**src/rtl/stack_seq_pkg.sv**
```systemverilog
// Shared types and opcode-class helpers for the stack micro-sequencer.
package stack_seq_pkg;

    typedef enum logic [2:0] {
        OP_PUSHI = 3'd0,
        OP_POP   = 3'd1,
        OP_ADD   = 3'd2,
        OP_SUB   = 3'd3,
        OP_AND   = 3'd4,
        OP_NOT   = 3'd5,
        OP_DUP   = 3'd6,
        OP_PEEK  = 3'd7
    } opcode_e;

    typedef enum logic [2:0] {
        S_IDLE = 3'd0,
        S_RD1  = 3'd1,
        S_RD2  = 3'd2,
        S_EXE  = 3'd3,
        S_WR   = 3'd4,
        S_FIN  = 3'd5
    } state_e;

    function automatic logic needs_pop2(input opcode_e op);
        return (op == OP_ADD) || (op == OP_SUB) || (op == OP_AND);
    endfunction

    function automatic logic is_unary(input opcode_e op);
        return (op == OP_NOT) || (op == OP_DUP);
    endfunction

    function automatic logic pushes(input opcode_e op);
        return (op == OP_PUSHI) || needs_pop2(op) || is_unary(op);
    endfunction

    function automatic logic reads_tos(input opcode_e op);
        return (op == OP_DUP) || (op == OP_PEEK);
    endfunction

endpackage

```
**src/rtl/stack_seq_alu.sv**
```systemverilog
// Combinational ALU: A is the first popped operand (TOS), B the second (NOS).
module stack_seq_alu
    import stack_seq_pkg::*;
#(
    parameter int WIDTH = 8
) (
    input  opcode_e          op,
    input  logic [WIDTH-1:0] a,
    input  logic [WIDTH-1:0] b,
    output logic [WIDTH-1:0] y
);

    always_comb begin
        y = a;
        case (op)
            OP_ADD:  y = b + a;
            OP_SUB:  y = b - a;
            OP_AND:  y = b & a;
            OP_NOT:  y = ~a;
            default: y = a;
        endcase
    end

endmodule

```
**src/rtl/stack_op_sequencer.sv**
```systemverilog
// Multicycle sequencer issuing push/pop/tos strobes to the operand stack
// and executing one stack instruction per accepted start.
module stack_op_sequencer
    import stack_seq_pkg::*;
#(
    parameter  int WIDTH = 8,
    parameter  int DEPTH = 32,
    localparam int DW    = $clog2(DEPTH + 1)
) (
    input  logic             clk,
    input  logic             rst,
    input  logic             start,
    input  logic [2:0]       opcode,
    input  logic [WIDTH-1:0] imm,
    input  logic [WIDTH-1:0] stk_dout,
    output logic [WIDTH-1:0] stk_din,
    output logic             stk_push,
    output logic             stk_pop,
    output logic             stk_tos,
    output logic             busy,
    output logic             done,
    output logic             err,
    output logic [WIDTH-1:0] result,
    output logic             zero,
    output logic [DW-1:0]    depth
);

    localparam logic [DW-1:0] FULL = DW'(DEPTH);

    state_e           state;
    opcode_e          op_q;
    opcode_e          op_in;
    logic [WIDTH-1:0] imm_q;
    logic [WIDTH-1:0] a_q;
    logic [WIDTH-1:0] alu_y;
    logic             legal;

    assign op_in = opcode_e'(opcode);

    always_comb begin
        legal = 1'b1;
        case (op_in)
            OP_PUSHI: legal = (depth < FULL);
            OP_POP,
            OP_PEEK,
            OP_NOT:   legal = (depth != '0);
            OP_DUP:   legal = (depth != '0) && (depth < FULL);
            default:  legal = (depth >= DW'(2));
        endcase
    end

    // Strobes depend only on the state register and the latched opcode.
    assign stk_push = (state == S_WR);
    assign stk_tos  = (state == S_RD1) && reads_tos(op_q);
    assign stk_pop  = ((state == S_RD1) && !reads_tos(op_q))
                   || ((state == S_RD2) && needs_pop2(op_q));
    assign stk_din  = !stk_push           ? '0    :
                      (op_q == OP_PUSHI)  ? imm_q : result;
    assign busy     = (state != S_IDLE);
    assign done     = (state == S_FIN);

    stack_seq_alu #(.WIDTH(WIDTH)) u_alu (
        .op (op_q),
        .a  (a_q),
        .b  (stk_dout),
        .y  (alu_y)
    );

    always_ff @(posedge clk) begin
        if (rst) begin
            state  <= S_IDLE;
            op_q   <= OP_PUSHI;
            imm_q  <= '0;
            a_q    <= '0;
            result <= '0;
            zero   <= 1'b0;
            err    <= 1'b0;
            depth  <= '0;
        end else begin
            if (stk_push)
                depth <= depth + DW'(1);
            else if (stk_pop)
                depth <= depth - DW'(1);

            case (state)
                S_IDLE: begin
                    if (start) begin
                        op_q  <= op_in;
                        imm_q <= imm;
                        err   <= !legal;
                        if (!legal)
                            state <= S_FIN;
                        else if (op_in == OP_PUSHI)
                            state <= S_WR;
                        else
                            state <= S_RD1;
                    end
                end
                S_RD1: state <= S_RD2;
                S_RD2: begin
                    a_q <= stk_dout;
                    if (pushes(op_q)) begin
                        state <= S_EXE;
                    end else begin
                        result <= stk_dout;
                        zero   <= (stk_dout == '0);
                        state  <= S_FIN;
                    end
                end
                S_EXE: begin
                    result <= alu_y;
                    zero   <= (alu_y == '0);
                    state  <= S_WR;
                end
                S_WR:    state <= S_FIN;
                default: state <= S_IDLE;
            endcase
        end
    end

endmodule

```
**config.mk**
```make
export PLATFORM = ihp-sg13g2
export DESIGN_NAME = stack_op_sequencer
export DESIGN_NICKNAME = d
export VERILOG_FILES = /design/src/rtl/stack_seq_pkg.sv /design/src/rtl/stack_seq_alu.sv /design/src/rtl/stack_op_sequencer.sv
export SDC_FILE = /design/constraint.sdc
export NUM_CORES = 1
export LEC_CHECK = 0
export CAP_MARGIN = 0
export CORE_MARGIN = 22
export CORE_UTILIZATION = 58
export DETAILED_ROUTE_END_ITERATION = 8
export DONT_BUFFER_PORTS = 1
export PLACE_DENSITY = 0.78
export RECOVER_POWER = 100
export SYNTH_ARGS = -nofsm -noshare
export SYNTH_HDL_FRONTEND = slang
export SYNTH_HIERARCHICAL = 1
export SYNTH_SLANG_ARGS = --single-unit
```
**constraint.sdc**
```tcl
create_clock -name clk -period 2.2 [get_ports clk]
set_input_delay 0.11 -clock clk [delete_from_list [all_inputs] [get_ports clk]]
set_output_delay 0.11 -clock clk [all_outputs]
set_load 0.01 [all_outputs]
```
=== Word level (Yosys, flattened, before mapping) ===
Index checks and enable logic that the tools add are counted.

* Bitwise gates (word level): 2
* Reductions and logical operators: 25
* Add/subtract/negate cells: 4
* Equal/unequal tests: 17
* Magnitude comparators: 2
* Multiplexer cells: 15

{| class="wikitable"
|+ Operators with widths
! kind !! number
|-
| $pmux W8 S4 || 1
|-
| $eq A3 B3 Y1 const B || 9
|-
| $mux W8 || 3
|-
| $logic_not A8 Y1 || 2
|-
| $pmux W8 S2 || 1
|-
| $pmux W3 S5 || 1
|-
| $eq A3 B2 Y1 const B || 4
|-
| $mux W3 || 4
|-
| $mux W6 || 2
|-
| $logic_not A3 Y1 || 3
|-
| $add A8 B8 Y8 || 1
|-
| $and A8 B8 Y8 || 1
|-
| $not A8 Y8 || 1
|-
| $sub A8 B8 Y8 || 1
|-
| $logic_or A1 B1 Y1 || 7
|-
| $add A6 B1 Y6 const B || 1
|-
| $eq A3 B1 Y1 const B || 2
|-
| $ge A6 B2 Y1 const B || 1
|-
| $lt A6 B6 Y1 const B || 1
|-
| $reduce_bool A6 Y1 || 1
|-
| $sub A6 B1 Y6 const B || 1
|-
| $logic_and A1 B1 Y1 || 4
|-
| $ne A2 B2 Y1 const B || 2
|-
| $reduce_and A2 Y1 || 2
|-
| 7 further kinds || 9
|}

* Bits in registers: 38
* Bits of input ports: 22
* Word-level logic and storage cells: 73

=== Longest topological paths before layout ===
Gate-level depths: netlist of the first run.

* Word-level depth: 7
* Gate-level depth with buffers: 16

=== By module ===
The synthesis of the first run kept the hierarchy.

{| class="wikitable"
|+ Modules (own cells, without submodules)
! module !! cells an instance !! times used !! area an instance (um^2) !! sequential area each (um^2)
|-
| stack_op_sequencer || 263 || 1 || 3929.8 || 1861.6
|-
| stack_seq_alu || 144 || 1 || 1402.5 || 0.0
|}

=== Least setup slack after synthesis of the first run ===
No wires, ideal clock.

* Path type: reg-to-reg
* From: register op_q[2]
* To: register zero
* Stages on the path, launching flop included: 17
* Data required time: 2.070 ns
* Clock period less this slack: 2.046 ns
* Arrival: 1.917 ns
* Setup slack: 0.154 ns
* Cell sequence: dfrbpq_1 buf_8 nand3b_1 buf_4 o21ai_1 a221oi_1 a221oi_1 nor2_1 xnor2_1 mux2_1 a221oi_1 inv_1 nor4_1 nand2_1 o21ai_1 nor2_1 nor3_1

* Elaborated cells between the ends (all ways): 16
* Those cells by class: eq/ne (6); mux (2); reduce/logical (8)

{| class="wikitable"
|+ RTL lines
! what !! line !! text
|-
| start: declaration || stack_op_sequencer.sv:31 || <nowiki>opcode_e op_q;</nowiki>
|-
| start signal: assignment || stack_op_sequencer.sv:88 || <nowiki>op_q <= op_in;</nowiki>
|-
| $eq A3 B3 Y1 or $eq A3 B2 Y1 (tied branches) || stack_seq_alu.sv:15 || <nowiki>case (op)</nowiki>
|-
| $pmux W8 S4 * || stack_seq_alu.sv:15 ||
|-
| named net alu_y[4] || stack_op_sequencer.sv:35 || <nowiki>logic [WIDTH-1:0] alu_y;</nowiki>
|-
| $logic_not A8 Y1 * || stack_op_sequencer.sv:112 || <nowiki>zero <= (alu_y == '0);</nowiki>
|-
| $pmux W1 S2 * || stack_op_sequencer.sv:85 || <nowiki>case (state)</nowiki>
|-
| end signal: assignment || stack_op_sequencer.sv:106 || <nowiki>zero <= (stk_dout == '0);</nowiki>
|-
| end signal: assignment || stack_op_sequencer.sv:112 ||
|-
| end: declaration || stack_op_sequencer.sv:24 || <nowiki>output logic zero,</nowiki>
|}

Mark *: on every way through the listed nets, which the timed path passes. The rest lies on a longest branch.
A chain may end at the register's enable or synchronous reset.

=== Worst setup path in the final report of the first run ===
Same ends and word-level chain as after synthesis.

==> flow_summary.ini, run 1 <==
[timing]
slew_headroom_pct = 80.37
worst_pin_slew_ns = 0.4922
drv_slew = 0
hold_violations = 0
skew_ns = 0.01462
post-route-period-util_pct = 97.10
drv_fanout = 0
finalSetupViolCount = 0
min_period_ns = 2.136
fmax_mhz = 468.1

[setup_path]
end_kind = flip-flop
arrival_ns = 2.23
r2r_cells = 17
cpPeakStageDelay_ns = 0.19
rr_endpoint = zero
path_max_fanout = 6
endpoint = zero
cp_cell_sequence = nand3b_1 > buf_4 > buf_1 > a21oi_1 > nor2_2 > a221oi_1 > buf_2 > nor2_2 > xnor2_1 > mux2_1 > a221oi_1 > inv_1 > nor4_2 > nand2_1 > o21ai_1 > nor2_1 > nor3_1
r2r-start = op_q[2]
slowest_stage = dfrbpq_2
cp-startpoint = op_q[2]
cp-start-kind = flip-flop
required_ns = 2.29
crit_buf_inv = 4
cpLargestDelayFamily = simple AND/OR/NAND/NOR gates
reg2reg_slack_ns = 0.06
cp.depth = 17
criticalPathCategory = flip-flop to flip-flop

[final_layout]
regArea_sq_um = 1867
nets = 524
drive_gt1_share_pct = 5.578
post-route-util_pct = 69.43
syn2layout_area_growth_pct = 17.52
fin_area_sq_um = 6267
multi_input_area_sq_um = 3164
antennaDiodeCount = 0
fillers = 471

[clock_network]
cts_htree_levels = 3
cts_buffers = 9
path_clk_slew_ns = 0.04
clockBufferDepth = 2
cts_tree = done
cts_root_buf = buf_4
clk_latency_ns = 0.24
numClockSinks = 38

[synth]
synth_warnings = 4
avgSynthCellArea_sq_um = 13.10
ys_seq_area_share_pct = 34.91
ys_seq_elements = 38
syn_area_sq_um = 5333
synthCells = 407
synth.distinct_cells = 36

[drt]
wl_metal2_microns = 6430
route.detailed.drc = 0
wire_per_inst_microns = 23.98
dr.pass1.iters = 4
wl_metal4_microns = 588
finalWirelength_microns = 12040
vias = 3093
first_iter_violations = 223
viasPerCell = 6.161
wl_metal3_microns = 5018
ant_nets = 0

[grt]
grt_pass1_wl_microns = 18100
grt_use_total_pct = 8.055
grt_pass1_vias = 2921
gr-total-overflow = 0
grt_max_degree = 34
antenna_found_initial = 0

[floorplan]
num_rows = 25
nWellTaps = 0
die_h_microns = 139.9
core_sq_um = 9027
dieArea_sq_um = 19570
fp.dieW_microns = 139.9
ios = 51
start_util_pct = 59.08

[pwr]
total_power_w = 0.002451
p_per_area_nw_per_um2 = 391.0
power_switching_w = 0.0007918
intPower_w = 0.001659
ir_drop_uv = 7528
comb_power_share_pct = 38.1
p_leak_nw = 197.2
p_sw_share_pct = 32.31
seqPwrFrac_pct = 48.7
clkPwrFrac_pct = 13.2

[status]
status = complete, no violations

[placement]
placed_area_sq_um = 5581
port_buffers = 0
gp_congestion = 0.5463
hpwlAfterDp_microns = 8424

[run]
drv_cap = 0

[hold_path]
hp-class = input pin to flip-flop
## metrics by stage
step / worst slack, ns / TNS [ns] / instances / hold WS (ns)
final: 0.06369 / 0 / 502 / 0.01968
after CTS: 0.03620 / 0 / 478 / 0.003028
after detailed placement: 0.004868 / 0 / 448 / 0.1822
after global placement: 0.1284 / 0 / 448 / 0.1806
after global routing: -0.06824 / -0.06824 / 502 / 0.01634
after floorplan: 0.1537 / 0 / 444 / 0.2158
## power groups by stage
stage	logic [W]	clock network (W)	registers [W]
global route	0.00103	0.000349	0.00121
global placement	0.000808	0	0.00121
finish	0.000934	0.000324	0.00119
detailed placement	0.000833	0	0.00121
floorplan	0.000689	0	0.00119
CTS	0.000863	0.000329	0.00120
## kinds of logic (layout without fill, tap and decap cells)
group / after synthesis / count (layout) / synth area share (%)
AOI/OAI and AO/OA: 91 / 91 / 16.57
xor gates and xnor gates: 18 / 18 / 4.900
buffers and inverters: 43 / 101 / 6.227
DFF: 38 / 38 / 34.91
muxes: 15 / 15 / 5.104
other: 1 / 38 / 0.1361
and+or+nand+nor: 201 / 201 / 32.15
## synth_stat cells
library cell  count  share of area (%)
a21o_1            3               0.71
a21oi_1          46                7.8
a21oi_2           1               0.27
a221oi_1          6                1.6
a22oi_1           5                1.0
and2_1            8                1.4
and3_1            2               0.48
and4_1            2               0.54
buf_1            14                1.9
buf_2             5               0.85
buf_4             1               0.27
buf_8             2               0.88
dfrbpq_1         38                 35
inv_1            18                1.8
inv_2             2               0.27
inv_4             1               0.20
mux2_1           15                5.1
nand2_1          75                 10
nand2b_1          5               0.85
nand3_1           6                1.0
nand3b_1          4               0.95
nand4_1           1               0.20
nor2_1           39                5.3
nor2_2            2               0.41
nor2b_1           9                1.5
nor2b_2           1               0.24
nor3_1           23                3.9
nor3_2            1               0.31
nor4_1            8                1.6
o21ai_1          30                5.1
or2_1             7                1.2
or3_1             5                1.2
or4_1             3               0.82
tiehi             1               0.14
xnor2_1          12                3.3
xor2_1            6                1.6
## state kept, by name, indices dropped and copies added, names as in the netlist
signal	flops
result	8
imm_q	8
err	1
a_q	8
state	3
op_q	3
zero	1
depth	6
## cell usage in the layout (no fill, tap or decap), drive strengths merged
cell and count:
nand3 6, nor2b 10, o21ai 30, a22oi 5, buf 59, or3 5
nand2 75, nor4 8, a21oi 47, or2 7, xor2 6, nor3 24
a221oi 6, inv 23, and4 2, and3 2, dlygate4sd3 19, nand3b 4
dfrbpq 38, nor2 41, xnor2 12, mux2 15, or4 3, and2 8
tiehi 38, a21o 3, nand2b 5, nand4 1
## layer usage
| layer | global-route usage, % | vias up | share of wire [%] |
|---|---|---|---|
| Metal1 | - | 1568 | - |
| Metal2 | 21.40 | 1400 | 53 |
| Metal3 | 11.82 | 125 | 42 |
| Metal4 | 0.2169 | 0 | 4.9 |
| Metal5 | 0 | - | 0 |
## worst min-delay path by stage
stage / start / depth (start not counted) / to
2_1_floorplan: stk_dout[0] / 2 / a_q[0]
3_3_place_gp: rst / 1 / err
3_5_place_dp: rst / 1 / err
4_1_cts: opcode[0] / 2 / op_q[0]
5_1_grt: start / 2 / state[2]
6_report: start / 2 / state[2]
## worst reg2reg max path, stage by stage (launching register included)
cell and delay [ns]:
dfrbpq_2 0.19, nand3b_1 0.10, buf_4 0.11, buf_1 0.07
a21oi_1 0.13, nor2_2 0.09, a221oi_1 0.19, buf_2 0.15
nor2_2 0.05, xnor2_1 0.09, mux2_1 0.18, a221oi_1 0.15
inv_1 0.08, nor4_2 0.15, nand2_1 0.07, o21ai_1 0.09
nor2_1 0.05, nor3_1 0.07
## area by class of cell
| type | count | area share (%) |
|---|---|---|
| inverter | 21 | 1.853 |
| timing repair buffer | 69 | 11.20 |
| clock inverter | 2 | 0.1737 |
| tie | 38 | 4.401 |
| sequential | 38 | 29.79 |
| clock buffer | 9 | 2.085 |
| multi-input combinational | 325 | 50.49 |
## timing repair
action | CTS | global route
hold endpoints to repair | 33 | 2
endpoints found under the setup margin | 1 | 1
pin swaps | 0 | 15
hold buffers | 17 | 2
setup buffers | 2 | 17
resized for setup | 0 | 16
(Power assumes the default switching activity.)
==> run 2, diff against run 1 <==
--- a/config.mk
+++ b/config.mk
@@ -5,12 +5,13 @@
 export SDC_FILE = /design/constraint.sdc
 export NUM_CORES = 1
 export LEC_CHECK = 0
+export ABC_AREA = 1
 export CAP_MARGIN = 0
 export CORE_MARGIN = 22
-export CORE_UTILIZATION = 58
+export CORE_UTILIZATION = 57
 export DETAILED_ROUTE_END_ITERATION = 8
 export DONT_BUFFER_PORTS = 1
-export PLACE_DENSITY = 0.78
+export PLACE_DENSITY = 0.77
 export RECOVER_POWER = 100
 export SYNTH_ARGS = -nofsm -noshare
 export SYNTH_HDL_FRONTEND = slang
==> flow_summary.ini, run 2 <==
[placement]
hpwlAfterDp_microns = 8219
port_buffers = 0
gp_congestion = 0.5122

[synth]
synthCells = 399
yosys-top-cells-area = dfrbpq_1 38%, o21ai_1 11%, a21oi_1 9.4%, inv_1 7.8%, nand2_1 6.2%
ys_seq_elements = 38
syn_area_sq_um = 4915
synth.most_common_cell = inv_1
ys.flop_type = dfrbpq_1
ys_seq_area_share_pct = 37.87
synth_top_area_share_pct = 37.87
synth.distinct_cells = 30
netlist_top_cells_count = 70 x inv_1, 60 x o21ai_1, 51 x a21oi_1
avgSynthCellArea_sq_um = 12.32
yosys.area.top_type = dfrbpq_1
synth_warnings = 4

[final_layout]
top_regs = a_q (8), imm_q (8), result (8)
regArea_sq_um = 1863
drive_gt1_share_pct = 5.544
antennaDiodeCount = 0
fillers = 479
syn2layout_area_growth_pct = 13.99
final_cell_mix = 73 x inv_1, 60 x o21ai_1, 52 x a21oi_1, 43 x nand2_1, 38 x tiehi
final_common_cell = inv_1
multi_input_area_sq_um = 2518
nets = 491

[setup_path]
end_kind = flip-flop
rr_endpoint = zero
cp_common_cell = nand2_2
cpPeakStageDelay_ns = 0.24
cp-startpoint = op_q[2]
criticalPathCategory = flip-flop to flip-flop
slowest_stage = dfrbpq_1
cp_cell_sequence = inv_4 > nand3_1 > buf_4 > nand2_1 > nand2_1 > nand3_1 > a21oi_2 > o21ai_1 > nand2_2 > nand2_2 > nand2_2 > nand2_2 > nand2_2 > nand2_2 > nand2_2 > nand2_1 > o21ai_1 > inv_1 > nand4_1 > nor4_1 > a221oi_1 > nor2_1
cp-start-kind = flip-flop
path_max_fanout = 5
required_ns = 2.30
r2r_cells = 22
reg2reg_slack_ns = 0.16
r2r-start = op_q[2]
arrival_ns = 2.14
endpoint = zero

[drt]
first_iter_violations = 159
ant_nets = 0
finalWirelength_microns = 10430
wire_per_inst_microns = 22.23
dr.pass1.iters = 4
route.detailed.drc = 0
vias = 2669
viasPerCell = 5.691

[pwr]
p_leak_nw = 191.0
ir_drop_uv = 8234
p_per_area_nw_per_um2 = 526.5
total_power_w = 0.002950

[status]
status = complete, no violations

[grt]
grt_pass1_vias = 2591
grt_pass1_wl_microns = 16340
antenna_found_initial = 0
grt_use_total_pct = 7.614
gr-total-overflow = 0
grt_max_degree = 9

[floorplan]
fp.dieW_microns = 136.9
dieArea_sq_um = 18730
start_util_pct = 58.48
core_sq_um = 8404
die_h_microns = 136.9
nWellTaps = 0
ios = 51
num_rows = 24

[timing]
min_period_ns = 2.040
worst_pin_slew_ns = 0.3595
drv_fanout = 0
fmax_mhz = 490.1
skew_ns = 0.007978
finalSetupViolCount = 0
drv_slew = 0
hold_violations = 0
post-route-period-util_pct = 92.75
fin_tns_setup_ns = 0
slew_headroom_pct = 85.66

[clock_network]
cts_htree_levels = 3
cts_buffers = 9
numClockSinks = 38
path_clk_slew_ns = 0.04
clockBufferDepth = 2
cts_root_buf = buf_4
clk_latency_ns = 0.23
cts_tree = done

[run]
drv_cap = 0

[hold_path]
hp-class = input pin to flip-flop
## run 2: cell types whose count changed in the layout (fill, tap and decap cells not counted), moves of 7 or more
cell / delta
nor3_1: -13
and2_1: -7
inv_1: +51
nand3_1: +17
nand2_2: +8
o21ai_1: +30
or2_1: -7
nand2_1: -31
a21oi_1: +7
mux2_1: -14
buf_1: -27
## run 2: worst min-delay path by stage
stage | cells after the start | slack, ns | to | start
2_1_floorplan | 1 | 0.16 | depth[1] | rst
3_3_place_gp | 1 | 0.17 | depth[3] | rst
3_5_place_dp | 1 | 0.17 | depth[1] | rst
4_1_cts | 2 | 0.005 | result[7] | stk_dout[7]
5_1_grt | 2 | 0.006 | result[7] | stk_dout[7]
6_report | 2 | 0.02 | result[7] | stk_dout[7]
## run 2: where the power goes
part / total, W / switching, W / internal, W
combinational: 0.00130 / 0.000814 / 0.000482
sequential: 0.00134 / 0.000144 / 0.00120
clock: 0.000315 / 0.000162 / 0.000153
total: 0.00295 / 0.00112 / 0.00183
## run 2: kinds of logic after synthesis
| group | Yosys count | share of synthesized area (%) |
|---|---|---|
| flops | 38 | 37.87 |
| other cells | 1 | 0.1477 |
| xor+xnor | 14 | 4.134 |
| simple gates | 139 | 23.99 |
| compound gates | 122 | 23.59 |
| buf+inv | 85 | 10.26 |
## run 2: routing by layer
layer   vias up  part of all wire (%)  global-route usage (%)  wire length [microns]
Metal5        -                     0                       0                      0
Metal4        0                   3.1                  0.1726                    325
Metal3       62                    40                   10.63                   4192
Metal2     1179                    57                   21.04                   5910
Metal1     1428                     -                       -                      -
## run 2: worst max-delay path: cells and delay by family, from the launching register on
| kind | cells | cell delay, ns |
|---|---|---|
| compound gates | 4 | 0.41 |
| buf+inv | 3 | 0.20 |
| simple gates | 15 | 1.08 |
| flops | 1 | 0.24 |
## run 2: cell type report
type	instances	share of cell area, %
multi-input combinational	275	44.95
sequential	38	33.26
timing repair buffer	35	7.254
inverter	72	7.092
tie	38	4.922
clock buffer	9	2.332
clock inverter	2	0.1943
## run 2: timing repair
item / 4_1_cts / 5_1_grt
endpoints found under the setup margin: 0 / 1
hold endpoints to repair: 22 / 0
resized for setup: 0 / 1
setup buffers: 0 / 1
hold buffers: 16 / 0
## run 2: stage by stage
stage	cell area (sq um)	instances	util (%)	hold WS (ns)	worst slack, ns
floorplan	5184	436	-	0.1627	0.4675
global placement	5209	441	61.98	0.1665	0.3095
detailed placement	5209	441	61.98	0.1665	0.1690
CTS	5612	468	66.77	0.005360	0.1528
global route	5603	469	66.67	0.005553	-0.005304
finish	5603	469	66.67	0.01522	0.1595
==> run 3, diff against run 2 <==
==> constraint.sdc (replaced) <==
create_clock -name clk -period 1.8 [get_ports clk]
set_input_delay 0.09 -clock clk [delete_from_list [all_inputs] [get_ports clk]]
set_output_delay 0.09 -clock clk [all_outputs]
set_load 0.01 [all_outputs]
==> flow_summary.ini, run 3 (synthesis gave the netlist of run 2 again) <==
[status]
status = finished, violations left
failed_checks = negative setup slack

[pwr]
seqPwrFrac_pct = 43.2
intPower_w = 0.002306
ir_drop_uv = 6634
p_sw_share_pct = 38.20
clkPwrFrac_pct = 10.5
p_leak_nw = 185.3
total_power_w = 0.003731
comb_power_share_pct = 46.3
p_per_area_nw_per_um2 = 641.1
power_switching_w = 0.001425

[clock_network]
clockBufferDepth = 2
clk_latency_ns = 0.22
cts_tree = done
numClockSinks = 38
cts_htree_levels = 3
cts_root_buf = buf_4
cts_buffers = 9
path_clk_slew_ns = 0.05

[timing]
slew_headroom_pct = 85.64
rsz0062_at_grt = true
hold_violations = 0
post-route-period-util_pct = 104.6
fin_tns_setup_ns = -0.1434
drv_slew = 0
finalSetupViolCount = 2
fmax_mhz = 530.9
fin_ws_ns = -0.08347
drv_fanout = 0
worst_pin_slew_ns = 0.3602
skew_ns = 0.006353
min_period_ns = 1.883

[floorplan]
nWellTaps = 0
ios = 51
core_sq_um = 8404
dieArea_sq_um = 18730
fp.dieW_microns = 136.9
num_rows = 24
start_util_pct = 58.48
die_h_microns = 136.9

[placement]
pre_cts_slack_ns = -0.09723
hpwlAfterDp_microns = 8059
gp_congestion = 0.5056
placed_area_sq_um = 5291
port_buffers = 0

[setup_path]
path_max_fanout = 3
rr_endpoint = zero
r2r_cells = 16
arrival_ns = 1.98
end_kind = flip-flop
reg2reg_slack_ns = -0.08
required_ns = 1.90
criticalPathCategory = flip-flop to flip-flop
r2r-start = a_q[1]
cp-start-kind = flip-flop

[final_layout]
top_regs = a_q (8), imm_q (8), result (8)
post-route-util_pct = 69.26
syn2layout_area_growth_pct = 18.42
nets = 512
final_cell_mix = 71 x inv_1, 60 x o21ai_1, 50 x a21oi_1, 41 x nand2_1, 38 x tiehi
antennaDiodeCount = 0
drive_gt1_share_pct = 7.551
fin_area_sq_um = 5821
final_common_cell = inv_1

[grt]
grt_pass1_vias = 2700
grt_pass1_wl_microns = 16560
grt_use_total_pct = 7.683
grt_max_degree = 9
gr-total-overflow = 0
antenna_found_initial = 0

[drt]
wl_metal4_microns = 315
wl_metal3_microns = 4298
finalWirelength_microns = 10500
wl_metal2_microns = 5882
wire_per_inst_microns = 21.42
ant_nets = 0
vias = 2787
dr.pass1.iters = 4
first_iter_violations = 182
route.detailed.drc = 0
viasPerCell = 5.688

[hold_path]
min-delay-start = start
hold_path_end = state[0]
hp-class = input pin to flip-flop
min_path_cells = 2

[run]
drv_cap = 0
==> run 3: cell types whose count changed in the layout (fill, tap and decap cells not counted), moves of 2 or more <==
cell	change
buf_1	+17
dlygate4sd3_1	+3
a21oi_1	-2
a21oi_2	+2
dfrbpq_1	-2
dfrbpq_2	+2
inv_1	-2
inv_2	+2
nand2_1	-2
nand2_2	+2
==> run 3: routing by layer <==
| layer | up-vias | GRT usage (%) | part of all wire (%) |
|---|---|---|---|
| Metal5 | - | 0 | 0 |
| Metal4 | 0 | 0 | 3.0 |
| Metal3 | 69 | 10.92 | 41 |
| Metal2 | 1248 | 21.13 | 56 |
| Metal1 | 1470 | - | - |
==> run 3: per-stage QoR <==
step,std cells,hold WS (ns)
after global routing,490,0.003777
after global placement,452,0.1463
final,490,0.01989
after floorplan,436,0.1427
after detailed placement,452,0.1486
after CTS,482,0.0003783
==> run 3: final cells by class <==
cell class	count	area, sq um
tie	38	275.8
inverter	72	401.0
timing repair buffer	56	587.9
sequential	38	1867
clock buffer	9	130.6
fill	445	2584
multi-input combinational	275	2547
clock inverter	2	10.89
==> run 3: power by group through the flow <==
stage / Sequential [W] / Clock [W] / Combinational, W
global placement: 0.00162 / 0 / 0.00153
detailed placement: 0.00163 / 0 / 0.00159
finish: 0.00161 / 0.000392 / 0.00173
global route: 0.00164 / 0.000431 / 0.00193
floorplan: 0.00160 / 0 / 0.00126
CTS: 0.00162 / 0.000402 / 0.00163
==> run 3: worst max-delay path: stages, from the launching register on <==
cell and delay [ns]:
dfrbpq_2 0.20, inv_2 0.03, nand3_1 0.11, o21ai_1 0.18, inv_1 0.07, a21oi_2 0.08, o21ai_1 0.10, xnor2_1 0.14
xor2_1 0.19, nand2_2 0.11, nand2_2 0.04, o21ai_1 0.06, inv_1 0.05, nand4_1 0.10, nor4_1 0.13, a221oi_1 0.10
nor2_1 0.06
==> run 3: worst max-delay path by stage <==
stage               slack, ns     from   end  depth (start not counted)
floorplan                0.07  op_q[2]  zero                         21
detailed placement       -0.1  op_q[2]  zero                         21
CTS                     -0.03   a_q[2]  zero                         16
finish                  -0.08   a_q[1]  zero                         16
global placement        -0.02  op_q[2]  zero                         21
global route            -0.23  op_q[2]  zero                         21
==> run 3: timing repair <==
item / CTS / global route
endpoints found under the setup margin: 2 / 3
setup buffers: 2 / 6
hold buffers: 17 / 2
resized for setup: 5 / 4
pin swaps: 0 / 6
endpoints found under the hold margin: 23 / 2
